$ cat src/rtl/mem_arbiter.sv
`default_nettype none
// ============================================================================
//  Module   : mem_arbiter
//  Purpose  : Two-master to one-slave memory arbiter. Grants are handed out
//             from IDLE with alternating priority on ties; the granted master
//             is passed straight through to the slave port. A per-transaction
//             wait counter forces an error completion when the slave stalls.
//  Revision : 1.0  initial release
// ============================================================================
module mem_arbiter #(
    parameter int unsigned TIMEOUT  = 255,
    parameter logic [31:0] ERR_DATA = 32'hDEADBEEF
) (
    input  logic        clk,
    input  logic        rst,        // asynchronous, active-low

    input  logic        m0_valid,
    input  logic [31:0] m0_addr,
    input  logic [31:0] m0_wdata,
    input  logic [3:0]  m0_wstrb,
    output logic        m0_ready,
    output logic [31:0] m0_rdata,

    input  logic        m1_valid,
    input  logic [31:0] m1_addr,
    input  logic [31:0] m1_wdata,
    input  logic [3:0]  m1_wstrb,
    output logic        m1_ready,
    output logic [31:0] m1_rdata,

    output logic        s_valid,
    output logic [31:0] s_addr,
    output logic [31:0] s_wdata,
    output logic [3:0]  s_wstrb,
    input  logic        s_ready,
    input  logic [31:0] s_rdata,

    output logic [1:0]  grant,
    output logic        err,
    input  logic        err_clr
);

    // Counter only needs to reach TIMEOUT; keep at least one bit when disabled.
    localparam int unsigned   CW        = (TIMEOUT > 0) ? $clog2(TIMEOUT + 1) : 1;
    localparam logic [CW-1:0] C_TIMEOUT = CW'(TIMEOUT);
    localparam logic [CW-1:0] C_ONE     = CW'(1);
    localparam bit            C_TO_EN   = (TIMEOUT != 0);

    typedef enum logic [1:0] {
        IDLE = 2'd0,
        GNT0 = 2'd1,
        GNT1 = 2'd2
    } state_t;

    state_t         state_q, state_d;
    logic           last_q,  last_d;    // 1 = m1 was granted most recently
    logic [CW-1:0]  cnt_q,   cnt_d;
    logic           err_q,   err_d;

    // Signals of whichever master currently owns the slave port.
    logic           w_own_valid;
    logic [31:0]    w_own_addr;
    logic [31:0]    w_own_wdata;
    logic [3:0]     w_own_wstrb;
    logic           w_timeout;
    logic           w_done;
    logic [31:0]    w_rdata;

    // State, last-grant, wait counter and sticky error registers.
    always_ff @(posedge clk or negedge rst) begin
        if (!rst) begin
            state_q <= IDLE;
            last_q  <= 1'b1;
            cnt_q   <= '0;
            err_q   <= 1'b0;
        end else begin
            state_q <= state_d;
            last_q  <= last_d;
            cnt_q   <= cnt_d;
            err_q   <= err_d;
        end
    end

    // Next-state, slave-port mux and master completion logic.
    always_comb begin
        state_d     = state_q;
        last_d      = last_q;
        cnt_d       = cnt_q;
        err_d       = err_q;
        s_valid     = 1'b0;
        s_addr      = '0;
        s_wdata     = '0;
        s_wstrb     = '0;
        m0_ready    = 1'b0;
        m1_ready    = 1'b0;
        m0_rdata    = '0;
        m1_rdata    = '0;

        w_own_valid = (state_q == GNT1) ? m1_valid : m0_valid;
        w_own_addr  = (state_q == GNT1) ? m1_addr  : m0_addr;
        w_own_wdata = (state_q == GNT1) ? m1_wdata : m0_wdata;
        w_own_wstrb = (state_q == GNT1) ? m1_wstrb : m0_wstrb;

        // A slave response in the same cycle as the limit wins over the timeout.
        w_timeout   = C_TO_EN && (state_q != IDLE) && w_own_valid &&
                      !s_ready && (cnt_q == C_TIMEOUT);
        w_done      = w_own_valid && (s_ready || w_timeout);
        w_rdata     = w_timeout ? ERR_DATA : s_rdata;

        // Timeout set takes priority over a simultaneous clear.
        if (w_timeout) begin
            err_d = 1'b1;
        end else if (err_clr) begin
            err_d = 1'b0;
        end

        case (state_q)
            IDLE: begin
                cnt_d = '0;
                if (m0_valid && m1_valid) begin
                    if (last_q) begin
                        state_d = GNT0;
                        last_d  = 1'b0;
                    end else begin
                        state_d = GNT1;
                        last_d  = 1'b1;
                    end
                end else if (m0_valid) begin
                    state_d = GNT0;
                    last_d  = 1'b0;
                end else if (m1_valid) begin
                    state_d = GNT1;
                    last_d  = 1'b1;
                end
            end
            GNT0, GNT1: begin
                s_valid = w_own_valid && !w_timeout;
                s_addr  = w_own_addr;
                s_wdata = w_own_wdata;
                s_wstrb = w_own_wstrb;
                if (state_q == GNT0) begin
                    m0_ready = w_done;
                    m0_rdata = w_rdata;
                end else begin
                    m1_ready = w_done;
                    m1_rdata = w_rdata;
                end
                // Withdrawal or completion both release the port via IDLE.
                if (!w_own_valid || w_done) begin
                    state_d = IDLE;
                end else begin
                    cnt_d = cnt_q + C_ONE;
                end
            end
            default: begin
                state_d = IDLE;
            end
        endcase
    end

    assign grant = {state_q == GNT1, state_q == GNT0};
    assign err   = err_q;

endmodule
`default_nettype wire

$ cat config.mk
export PLATFORM = ihp-sg13g2
export DESIGN_NAME = mem_arbiter
export DESIGN_NICKNAME = d
export VERILOG_FILES = /design/src/rtl/mem_arbiter.sv
export SDC_FILE = /design/constraint.sdc
export NUM_CORES = 1
export LEC_CHECK = 0
export BUFFER_PORTS_ARGS = -buffer_cell sg13g2_buf_2
export CORE_MARGIN = 24
export CORE_UTILIZATION = 36
export DETAILED_ROUTE_END_ITERATION = 7
export GPL_ROUTABILITY_DRIVEN = 0
export GPL_TIMING_DRIVEN = 0
export PLACE_DENSITY = 0.95
export RECOVER_POWER = 100
export SYNTH_ARGS = -nofsm -noshare
export SYNTH_HDL_FRONTEND = slang
export SYNTH_SLANG_ARGS = --single-unit
$ cat constraint.sdc
create_clock -name clk -period 2.4 [get_ports clk]
set_input_delay 0.24 -clock clk [delete_from_list [all_inputs] [get_ports clk]]
set_output_delay 0.24 -clock clk [all_outputs]
set_load 0.005 [all_outputs]
# ---- Word level (Yosys, flattened, before mapping)
# Index checks and enable logic that the tools add are counted.
dict set report totals {
  out_inout_bits 138
  input_bits 174
  wordCells 62
  ff_bits 12
}
dict set report op_classes {
  mux 31
  n_eq_ne 6
  n_reduce_logical 20
  addsub 1
}
# op n
set ops {}
lappend ops {{two-way mux 32 bit} 9}
lappend ops {{one-hot mux 8 bit (2 select lines)} 1}
lappend ops {{two-way mux 1 bit} 12}
lappend ops {{two-way mux 2 bit} 5}
lappend ops {{adder 8 x 1 -> 8 bit (second input constant)} 1}
lappend ops {{equality test 8 bit (second input constant)} 1}
lappend ops {{two-way mux 4 bit} 2}
lappend ops {{two-way mux 8 bit} 1}
lappend ops {{logical AND 1 bit} 6}
lappend ops {{AND reduction 2 bit} 3}
lappend ops {{nonzero test 2 bit} 3}
lappend ops {{inequality test 2 bit (second input constant)} 2}
lappend ops {{inequality test 4 bit (second input constant)} 1}
lappend ops {{one-hot mux 2 bit (2 select lines)} 1}
lappend ops {{logical NOT 1 bit} 3}
lappend ops {{nonzero test 3 bit} 1}
lappend ops {{equality test 2 x 1 -> 1 bit (second input constant)} 1}
lappend ops {{equality test 2 bit (second input constant)} 1}
lappend ops {{logical NOT 2 bit} 1}
lappend ops {{logical OR 1 bit} 2}
lappend ops {{OR reduction 2 bit} 1}

# ---- Longest topological paths before layout
# Gate-level depths: netlist of run 1.
dict set report logic_depth {
  word_depth 10
  ltp_mapped 8
  ltp_nobuf 6
}

# ---- Least setup slack after synthesis of run 1
# OpenSTA, ideal clock, no wires.
dict set report synth_timing {
  path_kind {register -> output}
  from {register state_q[0]}
  to {output port m0_rdata[10]}
  path_slack_ps 1185
  arrival_ps 975
  t_required_ps 2160
  stages_incl_launch_ff 9
  n_path_buf 3
  path_cell_list {dfrbpq_1 > buf_8 > nand3b_1 > and2_1 > nor3_1 > buf_4 > buf_8 > nor2_1 > nor2_1}
}
dict set report synth_between {
  elab_chain_len 8
  word_cells_on_any_way 11
  classes_between {eq/ne (2); mux (4); reduce/logical (5)}
}
# item line
set synth_rtl {}
lappend synth_rtl {{start, declared} 55} ;# state_t state_q, state_d;
lappend synth_rtl {{start signal, assigned} 77} ;# state_q <= state_d;
lappend synth_rtl {{equality test 2 bit} {99, 117}}
lappend synth_rtl {{two-way mux 1 bit} 99} ;# w_own_valid = (state_q == GNT1) ? m1_valid : m0_valid;
lappend synth_rtl {{logical AND 1 bit (2 in a row)} 105} ;# w_timeout = C_TO_EN && (state_q != IDLE) && w_own_valid &&
lappend synth_rtl {{logical AND 1 bit} 106} ;# !s_ready && (cnt_q == C_TIMEOUT);
lappend synth_rtl {{two-way mux 32 bit} 108} ;# w_rdata = w_timeout ? ERR_DATA : s_rdata;
lappend synth_rtl {{two-way mux 32 bit} 141} ;# if (state_q == GNT0) begin
lappend synth_rtl {{two-way mux 32 bit (*)} 117} ;# case (state_q)
lappend synth_rtl {{end, declared} 22} ;# output logic [31:0] m0_rdata,
# Mark *: on every way between the ends. The rest lies on a longest branch, timed or not.

# ---- Worst setup path in the final report of run 1
dict set report layout_timing {
  from {register state_q[0]}
  to {output port m0_rdata[9]}
}
# The elaborated chain is that of the path after synthesis.

==> flow_metrics.py, run 1 <==
metrics = {
    "finish": {
        "drive_gt1_share_pct": 27.5,
        "multi_input_area_mm2": 0.00207,
        "fill_cells": 547,
        "diodes": 0,
        "area_growth_pct": 83.2,
        "fin_nets": 849,
        "seqCellArea_um2": 588,
        "instances_no_fill": 673,
    },
    "worst_setup_path": {
        "critical_path_arrival_ns": 1.94,
        "required_ns": 2.16,
        "critPathLaunchType": "register",
        "crit_fanout": 8,
        "end_kind": "primary output",
        "path_class": "register to primary output",
    },
    "synthesis": {
        "yosysTopAreaCellShare_pct": 22.6,
        "synthCells": 334,
        "yosysMostFrequentCell": "nor2_1",
        "synthTopCellsByCount": "nor2_1 (77), inv_1 (73), a22oi_1 (69)",
        "postSynthAreaPerCell_um2": 9.90,
        "yosys_warnings": 1,
        "synth_area_leaders": "a22oi_1 (23%), dfrbpq_1 (18%), nor2_1 (17%)",
        "yosysUniqueCellTypes": 24,
        "synth_area_leader_cell": "a22oi_1",
        "synth-main-ff-cell": "dfrbpq_1",
        "ys_ff_latch": 12,
        "syn_area_mm2": 0.00331,
        "yosysSeqAreaShare_pct": 17.8,
        "syn-num-nets": 508,
    },
    "sta": {
        "fin_crit_sh_pct": 91.0,
        "setup_viol": 0,
        "drv_fanout": 0,
        "timing.final.crit_period_ns": 2.18,
        "finClkSkew_ns": 0.00541,
        "worstMarginPinSlew_ns": 0.329,
        "hold_viol_final": 0,
        "drv_slew": 0,
        "rsz0062_at_grt": "false",
        "fin_setup_tns_ns": 0,
        "max_freq_mhz": 458,
        "maxSlewHeadroom_pct": 86.9,
    },
    "global_routing": {
        "metal4_usage_pct": 0,
        "gr-total-overflow": 0,
        "grt_pass1_vias": 3442,
        "grtUsagemetal2_pct": 36.2,
        "grt_pass1_wl_um": 28900,
        "busiest_layer": "Metal2",
        "grt_max_degree": 9,
        "gr-usage-metal3_pct": 19.6,
        "antenna_found_initial": 0,
        "grt_usage_pct": 13.5,
    },
    "route": {
        "post-route-drc-count": 0,
        "num_vias": 3683,
        "vias_per_cell": 5.47,
        "ant_nets": 0,
        "first_iter_violations": 284,
        "wl_per_cell_um": 32.0,
        "finalWirelength_um": 21500,
        "firstDrtPassIters": 4,
    },
    "die": {
        "die_w_um": 144,
        "rows": 24,
        "start_util_pct": 38.2,
        "die_area_mm2": 0.0207,
        "core_area_mm2": 0.00867,
        "io_pins": 312,
        "die_h_um": 144,
        "tap_cells": 0,
    },
    "clock_network": {
        "post-cts-setup-buffers": 0,
        "clockRootBuffer": "buf_4",
        "cts_sinks": 12,
        "cts_resized": 0,
        "htree_levels": 1,
        "clock_latency_ns": 0.18,
        "tritoncts": "done",
        "holdBufCountCts": 0,
        "clkSlewWorstSetupHoldPaths_ns": 0.05,
        "ctsLongestPathBuffers": 2,
        "cts-buffers-inserted": 3,
    },
    "flow_run": {
        "max-cap-violations": 0,
    },
    "power_and_ir_drop": {
        "netSwitchingFraction_pct": 44.8,
        "p_comb_share_pct": 70.8,
        "seqPwrFrac_pct": 22.6,
        "p_int_mw": 0.762,
        "p_per_area_mw_per_mm2": 228,
        "vdd_ir_drop_max_mv": 2.77,
        "clkPwrFrac_pct": 6.5,
        "switchingPower_mw": 0.619,
        "leakage_nw": 186,
    },
    "min_path": {
        "hold_class": "input pin to register",
    },
    "place": {
        "dp_hpwl_um": 19700,
        "io_buffers": 311,
        "dp_cells": 670,
    },
    "run_status": {
        "status": "finished, final reports clean",
    },
}
==> power groups by stage <==
stage	Sequential [mW]	Clock, mW	Combinational [mW]
2_1_floorplan	0.317	0	0.457
3_3_place_gp	0.320	0	0.987
3_5_place_dp	0.317	0	1.07
4_1_cts	0.313	0.0911	1.08
5_1_grt	0.314	0.0976	1.08
6_report	0.312	0.0901	0.978
==> worst max-delay path: stages (launching register included) <==
cell and delay (ns):
dfrbpq_1 0.18, buf_1 0.09, buf_1 0.14, nand3b_1 0.24, and2_1 0.15, nor3_1 0.12, buf_4 0.13, buf_1 0.17
buf_1 0.13, buf_1 0.16, nor2_1 0.09, nor2_1 0.08, buf_1 0.10
==> layout by cell type (no fill, tap or decap), drive strengths merged, types with 7 or more instances in the layout <==
cell type	n
nand2	7
inv	73
and2	20
nor3	8
dfrbpq	12
a21o	7
nor2	79
a21oi	9
buf	363
nand2b	7
a22oi	69
==> area by class of cell <==
cell class / instances / area share, %
Clock buffer: 3 / 0.719
Buffer: 24 / 3.29
Inverter: 73 / 6.56
Sequential cell: 12 / 9.70
Timing Repair Buffer: 336 / 45.6
Multi-Input combinational cell: 225 / 34.1
==> through the flow <==
| stage | hold WS, ns | area [µm²] | util (%) | power, mW | setup WS (ns) |
|---|---|---|---|---|---|
| global placement | 0.290 | 6130 | 70.7 | 1.31 | 0.946 |
| detailed placement | 0.292 | 6310 | 72.8 | 1.39 | 0.419 |
| finish | 0.251 | 6060 | 69.9 | 1.38 | 0.216 |
| CTS | 0.249 | 6350 | 73.3 | 1.48 | 0.208 |
| floorplan | 0.282 | 3310 | - | 0.775 | 1.18 |
| global route | 0.256 | 6060 | 69.9 | 1.49 | 0.0471 |
==> registers in the layout, indices dropped and copies added (netlist names) <==
signal	flops
err	1
cnt_q	8
state_q	2
last_q	1
==> logic make-up after synthesis <==
group,count (synthesis),share of synthesized area [%]
flops,12,17.8
buf+inv,97,19.3
simple gates,133,32.9
mux,1,0.549
compound gates,91,29.5
==> path summary, 6_finish.rpt <==
check | start | slack (ns) | cells past startpoint | end
setup / recovery | state_q[0] | 0.22 | 12 | m0_rdata[9]
hold / removal | err_clr | 0.25 | 3 | err
setup reg to reg | state_q[0] | 0.89 | 9 | cnt_q[5]
hold reg to reg | err | 0.30 | 2 | err
max in group asynchronous | rst | 1.86 | 2 | cnt_q[3]
min in group asynchronous | rst | 0.40 | 2 | last_q
==> layer usage <==
metal | vias to the layer above | wire (µm)
Metal1 | 1780 | -
Metal2 | 1732 | 11500
Metal3 | 171 | 8890
Metal4 | 0 | 1090
Metal5 | - | 0
Note: power is estimated with default switching activity, not from simulation.
==> inputs of run 2 (changes only) <==
PLACE_DENSITY = 0.9   (was 0.95)
clock period = 2.65 ns   (was 2.4 ns; I/O delays follow)
==> run 2 against run 1 <==
Effect of this change:
- power is 8.7% lower
- critical path depth stayed put
- cell count stayed put
- design area stayed put
- setup slack better by 0.19 ns
- sequential power is 9.0% lower
- sequential cell count stayed put
- critical path type unchanged
- register-to-register slack better by 0.20 ns
- critical endpoint is now m1_rdata[25]
- die area stayed put
==> flow_metrics.py, run 2 (same netlist as run 1, synthesis figures left out) <==
metrics = {
    "power_and_ir_drop": {
        "leakage_nw": 185,
        "p_per_area_mw_per_mm2": 208,
        "finalPower_mw": 1.26,
        "vdd_ir_drop_max_mv": 2.88,
    },
    "worst_setup_path": {
        "critical_path_arrival_ns": 1.97,
        "slowest_delay_ns": 0.24,
        "critPathTopFamily": "buffers and inverters",
        "rr_endpoint": "err",
        "crit_fanout": 8,
        "rr_worst_depth": 9,
        "r2r_start": "state_q[0]",
        "required_ns": 2.38,
        "slowest_stage": "dlygate4sd2_1",
        "crit_chain": "buf_8 > buf_1 > nand3b_1 > and2_1 > nor3_1 > dlygate4sd2_1 > buf_1 > buf_1 > buf_1 > nor2_1 > nor2_1 > buf_1",
        "crit_path_frequent_cell": "buf_1",
        "path_class": "register to primary output",
        "critPathLaunchType": "register",
        "cp.depth": 12,
        "crit_buf_inv": 7,
        "end_kind": "primary output",
        "r2r_slack_ns": 1.09,
    },
    "place": {
        "dp_hpwl_um": 19600,
        "placed_area_mm2": 0.00631,
        "io_buffers": 311,
    },
    "sta": {
        "finClkSkew_ns": 0.000928,
        "setup_viol": 0,
        "fin_setup_tns_ns": 0,
        "hold_viol_final": 0,
        "timing.final.crit_period_ns": 2.24,
        "max_freq_mhz": 447,
        "maxSlewHeadroom_pct": 86.3,
        "worstMarginPinSlew_ns": 0.345,
        "drv_slew": 0,
        "drv_fanout": 0,
        "fin_crit_sh_pct": 84.5,
        "rsz0062_at_grt": "false",
    },
    "clock_network": {
        "post-cts-setup-buffers": 0,
        "ctsLongestPathBuffers": 2,
        "clock_latency_ns": 0.17,
        "cts-buffers-inserted": 3,
        "clkSlewWorstSetupHoldPaths_ns": 0.04,
        "htree_levels": 1,
        "cts_sinks": 12,
        "holdBufCountCts": 0,
        "tritoncts": "done",
        "clockRootBuffer": "buf_4",
        "cts_resized": 0,
    },
    "finish": {
        "fin_nets": 849,
        "area_growth_pct": 83.2,
        "drive_gt1_share_pct": 27.3,
        "design_area_mm2": 0.00606,
        "reg.largest.list": "cnt_q: 8 flops, state_q: 2 flops",
        "final_common_cell": "buf_2",
        "fill_cells": 556,
        "largest_reg_flops": 8,
        "regMostFlops": "cnt_q",
        "multi_input_area_mm2": 0.00207,
        "final_cell_mix": "buf_2 (180), buf_1 (178), nor2_1 (79), inv_1 (73), a22oi_1 (69)",
        "fin_util_pct": 69.9,
        "diodes": 0,
        "seqCellArea_um2": 588,
    },
    "die": {
        "die_area_mm2": 0.0207,
        "rows": 24,
        "die_h_um": 144,
        "die_w_um": 144,
        "io_pins": 312,
        "core_area_mm2": 0.00867,
        "tap_cells": 0,
        "start_util_pct": 38.2,
    },
    "min_path": {
        "min_from": "err_clr",
        "hold_class": "input pin to register",
        "whs_endpoint": "err",
        "holdPathStages": 3,
    },
    "run_status": {
        "status": "finished, final reports clean",
    },
    "route": {
        "num_vias": 3690,
        "firstDrtPassIters": 4,
        "ant_nets": 0,
        "first_iter_violations": 298,
        "post-route-drc-count": 0,
        "vias_per_cell": 5.48,
        "wl_per_cell_um": 32.0,
        "finalWirelength_um": 21500,
    },
    "global_routing": {
        "grt_max_degree": 9,
        "grt_usage_pct": 13.5,
        "antenna_found_initial": 0,
        "grt_pass1_vias": 3479,
        "grt_pass1_wl_um": 29100,
        "gr-total-overflow": 0,
    },
    "flow_run": {
        "max-cap-violations": 0,
    },
}
==> run 2: cell count changes in the layout (fill, tap and decap cells not counted), sizes merged <==
| cell | change |
|---|---|
| buf | -1 |
| dlygate4sd2 | +1 |
==> run 2: how the worst max path moves through the flow <==
stage / from / endpoint / slack (ns)
global route: state_q[0] / m0_rdata[11] / 0.20
CTS: state_q[0] / m1_rdata[25] / 0.49
finish: state_q[0] / m1_rdata[25] / 0.41
floorplan: state_q[0] / m0_rdata[10] / 1.41
global placement: m1_valid / m1_rdata[11] / 1.15
detailed placement: state_q[0] / m1_rdata[25] / 0.69
==> run 2: layout make-up <==
cell class,instances,share of cell area [%]
timing repair buffer,336,45.6
multi-input combinational,225,34.1
sequential,12,9.70
inverter,73,6.56
buffer,24,3.32
clock buffer,3,0.719
==> run 2: layer usage <==
metal	GRT usage (%)	routed length, µm	vias to the layer above
Metal1	-	-	1781
Metal2	35.8	11500	1729
Metal3	19.8	8800	178
Metal4	0.502	1230	2
Metal5	0	2	-
==> run 2: stage by stage <==
| step | hold WS [ns] | cells | setup slack (ns) |
|---|---|---|---|
| finish | 0.283 | 673 | 0.410 |
| global route | 0.283 | 673 | 0.200 |
| CTS | 0.281 | 673 | 0.485 |
| detailed placement | 0.291 | 670 | 0.685 |
| global placement | 0.289 | 645 | 1.15 |
| floorplan | 0.282 | 334 | 1.41 |
==> run 2: worst register-to-register path: cells and delay by family (launching register included) <==
kind | cells | stage delay, ns
and+or+nand+nor | 4 | 0.53
buffers and inverters | 5 | 0.74
DFF | 1 | 0.19
==> run 2: power breakdown <==
part	internal, mW	total, mW	switching, mW
Combinational	0.381	0.897	0.516
Clock	0.0417	0.0788	0.0371
Sequential	0.273	0.284	0.0108
==> inputs of run 3 (changes only) <==
ABC_AREA = 1   (was unset)
CORE_UTILIZATION = 32   (was 36)
PLACE_DENSITY = 0.79   (was 0.9)
clock period = 1.9 ns   (was 2.65 ns; I/O delays follow)
==> run 3 against run 2 <==
Effect of this change:
- routed wire length grew 0.38%
- setup slack lost 0.27 ns
- critical path type unchanged
- critical endpoint is now m1_rdata[11]
- die area grew 18%
- highest routed layer is now Metal4
==> flow_metrics.py, run 3 <==
metrics = {
    "run_status": {
        "status": "finished, final reports clean",
    },
    "route": {
        "wl_per_cell_um": 27.6,
        "firstDrtPassIters": 4,
        "post-route-drc-count": 0,
        "first_iter_violations": 277,
        "vias_per_cell": 5.06,
        "metal3WireLength_um": 8760,
        "wl_metal4_um": 1190,
        "metal2_length_um": 11600,
        "routed.top_layer": "Metal4",
        "finalWirelength_um": 21600,
        "ant_nets": 0,
        "num_vias": 3964,
    },
    "global_routing": {
        "gr-total-overflow": 0,
        "grt_usage_pct": 11.1,
        "grt_pass1_vias": 3780,
        "grt_max_degree": 9,
        "grt_pass1_wl_um": 29600,
        "antenna_found_initial": 0,
    },
    "sta": {
        "timing.final.crit_period_ns": 1.76,
        "drv_slew": 0,
        "maxSlewHeadroom_pct": 89.7,
        "rsz0062_at_grt": "false",
        "setup_viol": 0,
        "hold_viol_final": 0,
        "max_freq_mhz": 568,
        "finClkSkew_ns": 0.00154,
        "drv_fanout": 0,
        "fin_setup_tns_ns": 0,
        "worstMarginPinSlew_ns": 0.258,
        "fin_crit_sh_pct": 92.6,
    },
    "worst_setup_path": {
        "r2r_start": "state_q[0]",
        "slowest_delay_ns": 0.20,
        "end_kind": "primary output",
        "critPathLaunchType": "register",
        "slowest_stage": "dfrbpq_2",
        "crit_start": "state_q[0]",
        "path_class": "register to primary output",
        "critical_path_arrival_ns": 1.57,
        "crit_chain": "inv_1 > nand2_1 > buf_4 > buf_4 > inv_4 > nand2_1 > nand2_2 > nor2_1 > nand2_2 > buf_1 > buf_1 > buf_2 > a21oi_1 > buf_2",
        "crit_fanout": 8,
        "required_ns": 1.71,
    },
    "synthesis": {
        "syn-num-nets": 607,
        "yosysTopAreaCellShare_pct": 18.5,
        "synth_area_leader_cell": "nand2_1",
        "yosysMostFrequentCell": "inv_1",
        "synth_area_leaders": "nand2_1 (18%), o21ai_1 (17%), inv_1 (17%)",
        "yosysUniqueCellTypes": 17,
        "syn_area_mm2": 0.00377,
        "postSynthAreaPerCell_um2": 8.70,
        "ys_ff_latch": 12,
        "synth-main-ff-cell": "dfrbpq_1",
        "yosys_warnings": 1,
        "yosysSeqAreaShare_pct": 15.6,
        "synthCells": 433,
        "synthTopCellsByCount": "inv_1 (116), nand2_1 (96), o21ai_1 (72)",
    },
    "clock_network": {
        "cts-buffers-inserted": 3,
        "tritoncts": "done",
        "clkSlewWorstSetupHoldPaths_ns": 0.04,
        "htree_levels": 1,
        "clockRootBuffer": "buf_4",
        "clock_latency_ns": 0.17,
        "ctsLongestPathBuffers": 2,
        "cts_sinks": 12,
    },
    "power_and_ir_drop": {
        "p_comb_share_pct": 73.7,
        "leakage_nw": 318,
        "seqPwrFrac_pct": 20.7,
        "clkPwrFrac_pct": 5.6,
        "switchingPower_mw": 0.962,
        "p_per_area_mw_per_mm2": 295,
        "p_int_mw": 1.03,
        "netSwitchingFraction_pct": 48.4,
        "vdd_ir_drop_max_mv": 4.20,
    },
    "finish": {
        "area_growth_pct": 78.8,
        "fin_nets": 959,
        "regMostFlops": "cnt_q",
        "final_cell_mix": "buf_2 (190), buf_1 (180), inv_1 (115), nand2_1 (96), o21ai_1 (72)",
        "design_area_mm2": 0.00674,
        "drive_gt1_share_pct": 26.6,
        "diodes": 0,
        "reg.largest.list": "cnt_q: 8 flops, state_q: 2 flops",
        "final_common_cell": "buf_2",
        "largest_reg_flops": 8,
    },
    "flow_run": {
        "max-cap-violations": 0,
    },
    "die": {
        "io_pins": 312,
        "core_area_mm2": 0.0115,
        "die_h_um": 157,
        "tap_cells": 0,
        "start_util_pct": 32.8,
        "die_area_mm2": 0.0245,
        "rows": 28,
        "die_w_um": 157,
    },
    "place": {
        "io_buffers": 311,
        "placed_area_mm2": 0.00683,
        "dp_hpwl_um": 19900,
    },
    "min_path": {
        "min_from": "err_clr",
        "hold_class": "input pin to register",
    },
}
==> run 3: changes by cell type after synthesis, sizes merged, moves of 2 or more <==
cell	change
a21o	-7
a21oi	+41
a22oi	-69
and2	-20
and4	-2
buf	+6
inv	+44
nand2	+91
nand2b	-6
nand3	+11
nand3b	-2
nor2	-68
nor3	+16
o21ai	+66
==> run 3: layout make-up <==
| type | count | area, µm² |
|---|---|---|
| Multi-Input combinational cell | 274 | 2320 |
| Fill cell | 786 | 4740 |
| Timing Repair Buffer | 347 | 2900 |
| Sequential cell | 12 | 590 |
| Buffer | 30 | 245 |
| Clock buffer | 3 | 43.5 |
| Inverter | 117 | 644 |
==> run 3: metrics by stage <==
stage                     setup WS [ns]  hold WS [ns]  total power, mW  utilization, %  std cells
final                             0.140         0.164             1.99            58.7        783
after global routing            0.00140         0.173             2.17            58.7        783
after floorplan                   0.726         0.271             1.05               -        433
after detailed placement         -0.102         0.296             2.02            59.5        777
after CTS                        0.0342         0.172             2.14            60.1        782
after global placement            0.313         0.286             1.90            57.4        744
==> run 3: what timing repair did <==
item,4_1_cts,5_1_grt
endpoints found under the setup margin,24,33
resized for setup,7,12
hold buffers,0,0
hold endpoints to repair,0,0
setup buffers,2,1
==> run 3: kinds of logic (layout without fill, tap and decap cells) <==
group | count (synthesis) | after routing | share of synthesized area (%)
simple gates | 152 | 152 | 31.9
buf+inv | 147 | 497 | 23.1
compound gates | 122 | 122 | 29.4
flops | 12 | 12 | 15.6
==> run 3: metal layers <==
metal | global-route usage, % | up-vias
Metal3 | 16.1 | 163
Metal5 | 0 | -
Metal4 | 0 | 0
Metal2 | 29.7 | 1759
Metal1 | - | 2042
==> run 3: critical path: cells and delay by family (launching register included) <==
family / cells / cell delay [ns]
buffers and inverters: 8 / 0.75
DFF: 1 / 0.20
and+or+nand+nor: 5 / 0.33
AOI/OAI and AO/OA: 1 / 0.11
==> run 3: final timing paths <==
check / to / slack, ns / cells past startpoint
max in group asynchronous: cnt_q[6] / 1.43 / 2
max reg2reg: cnt_q[6] / 0.16 / 16
min: err / 0.16 / 2
min reg2reg: err / 0.30 / 2
max: m1_rdata[11] / 0.14 / 14
min in group asynchronous: err / 0.34 / 2
==> run 3: power groups by stage <==
stage               logic (mW)  registers (mW)  clock network [mW]
finish                    1.47           0.412               0.111
floorplan                0.639           0.411                   0
global route              1.64           0.415               0.120
CTS                       1.62           0.410               0.114
detailed placement        1.60           0.415                   0
global placement          1.49           0.414                   0
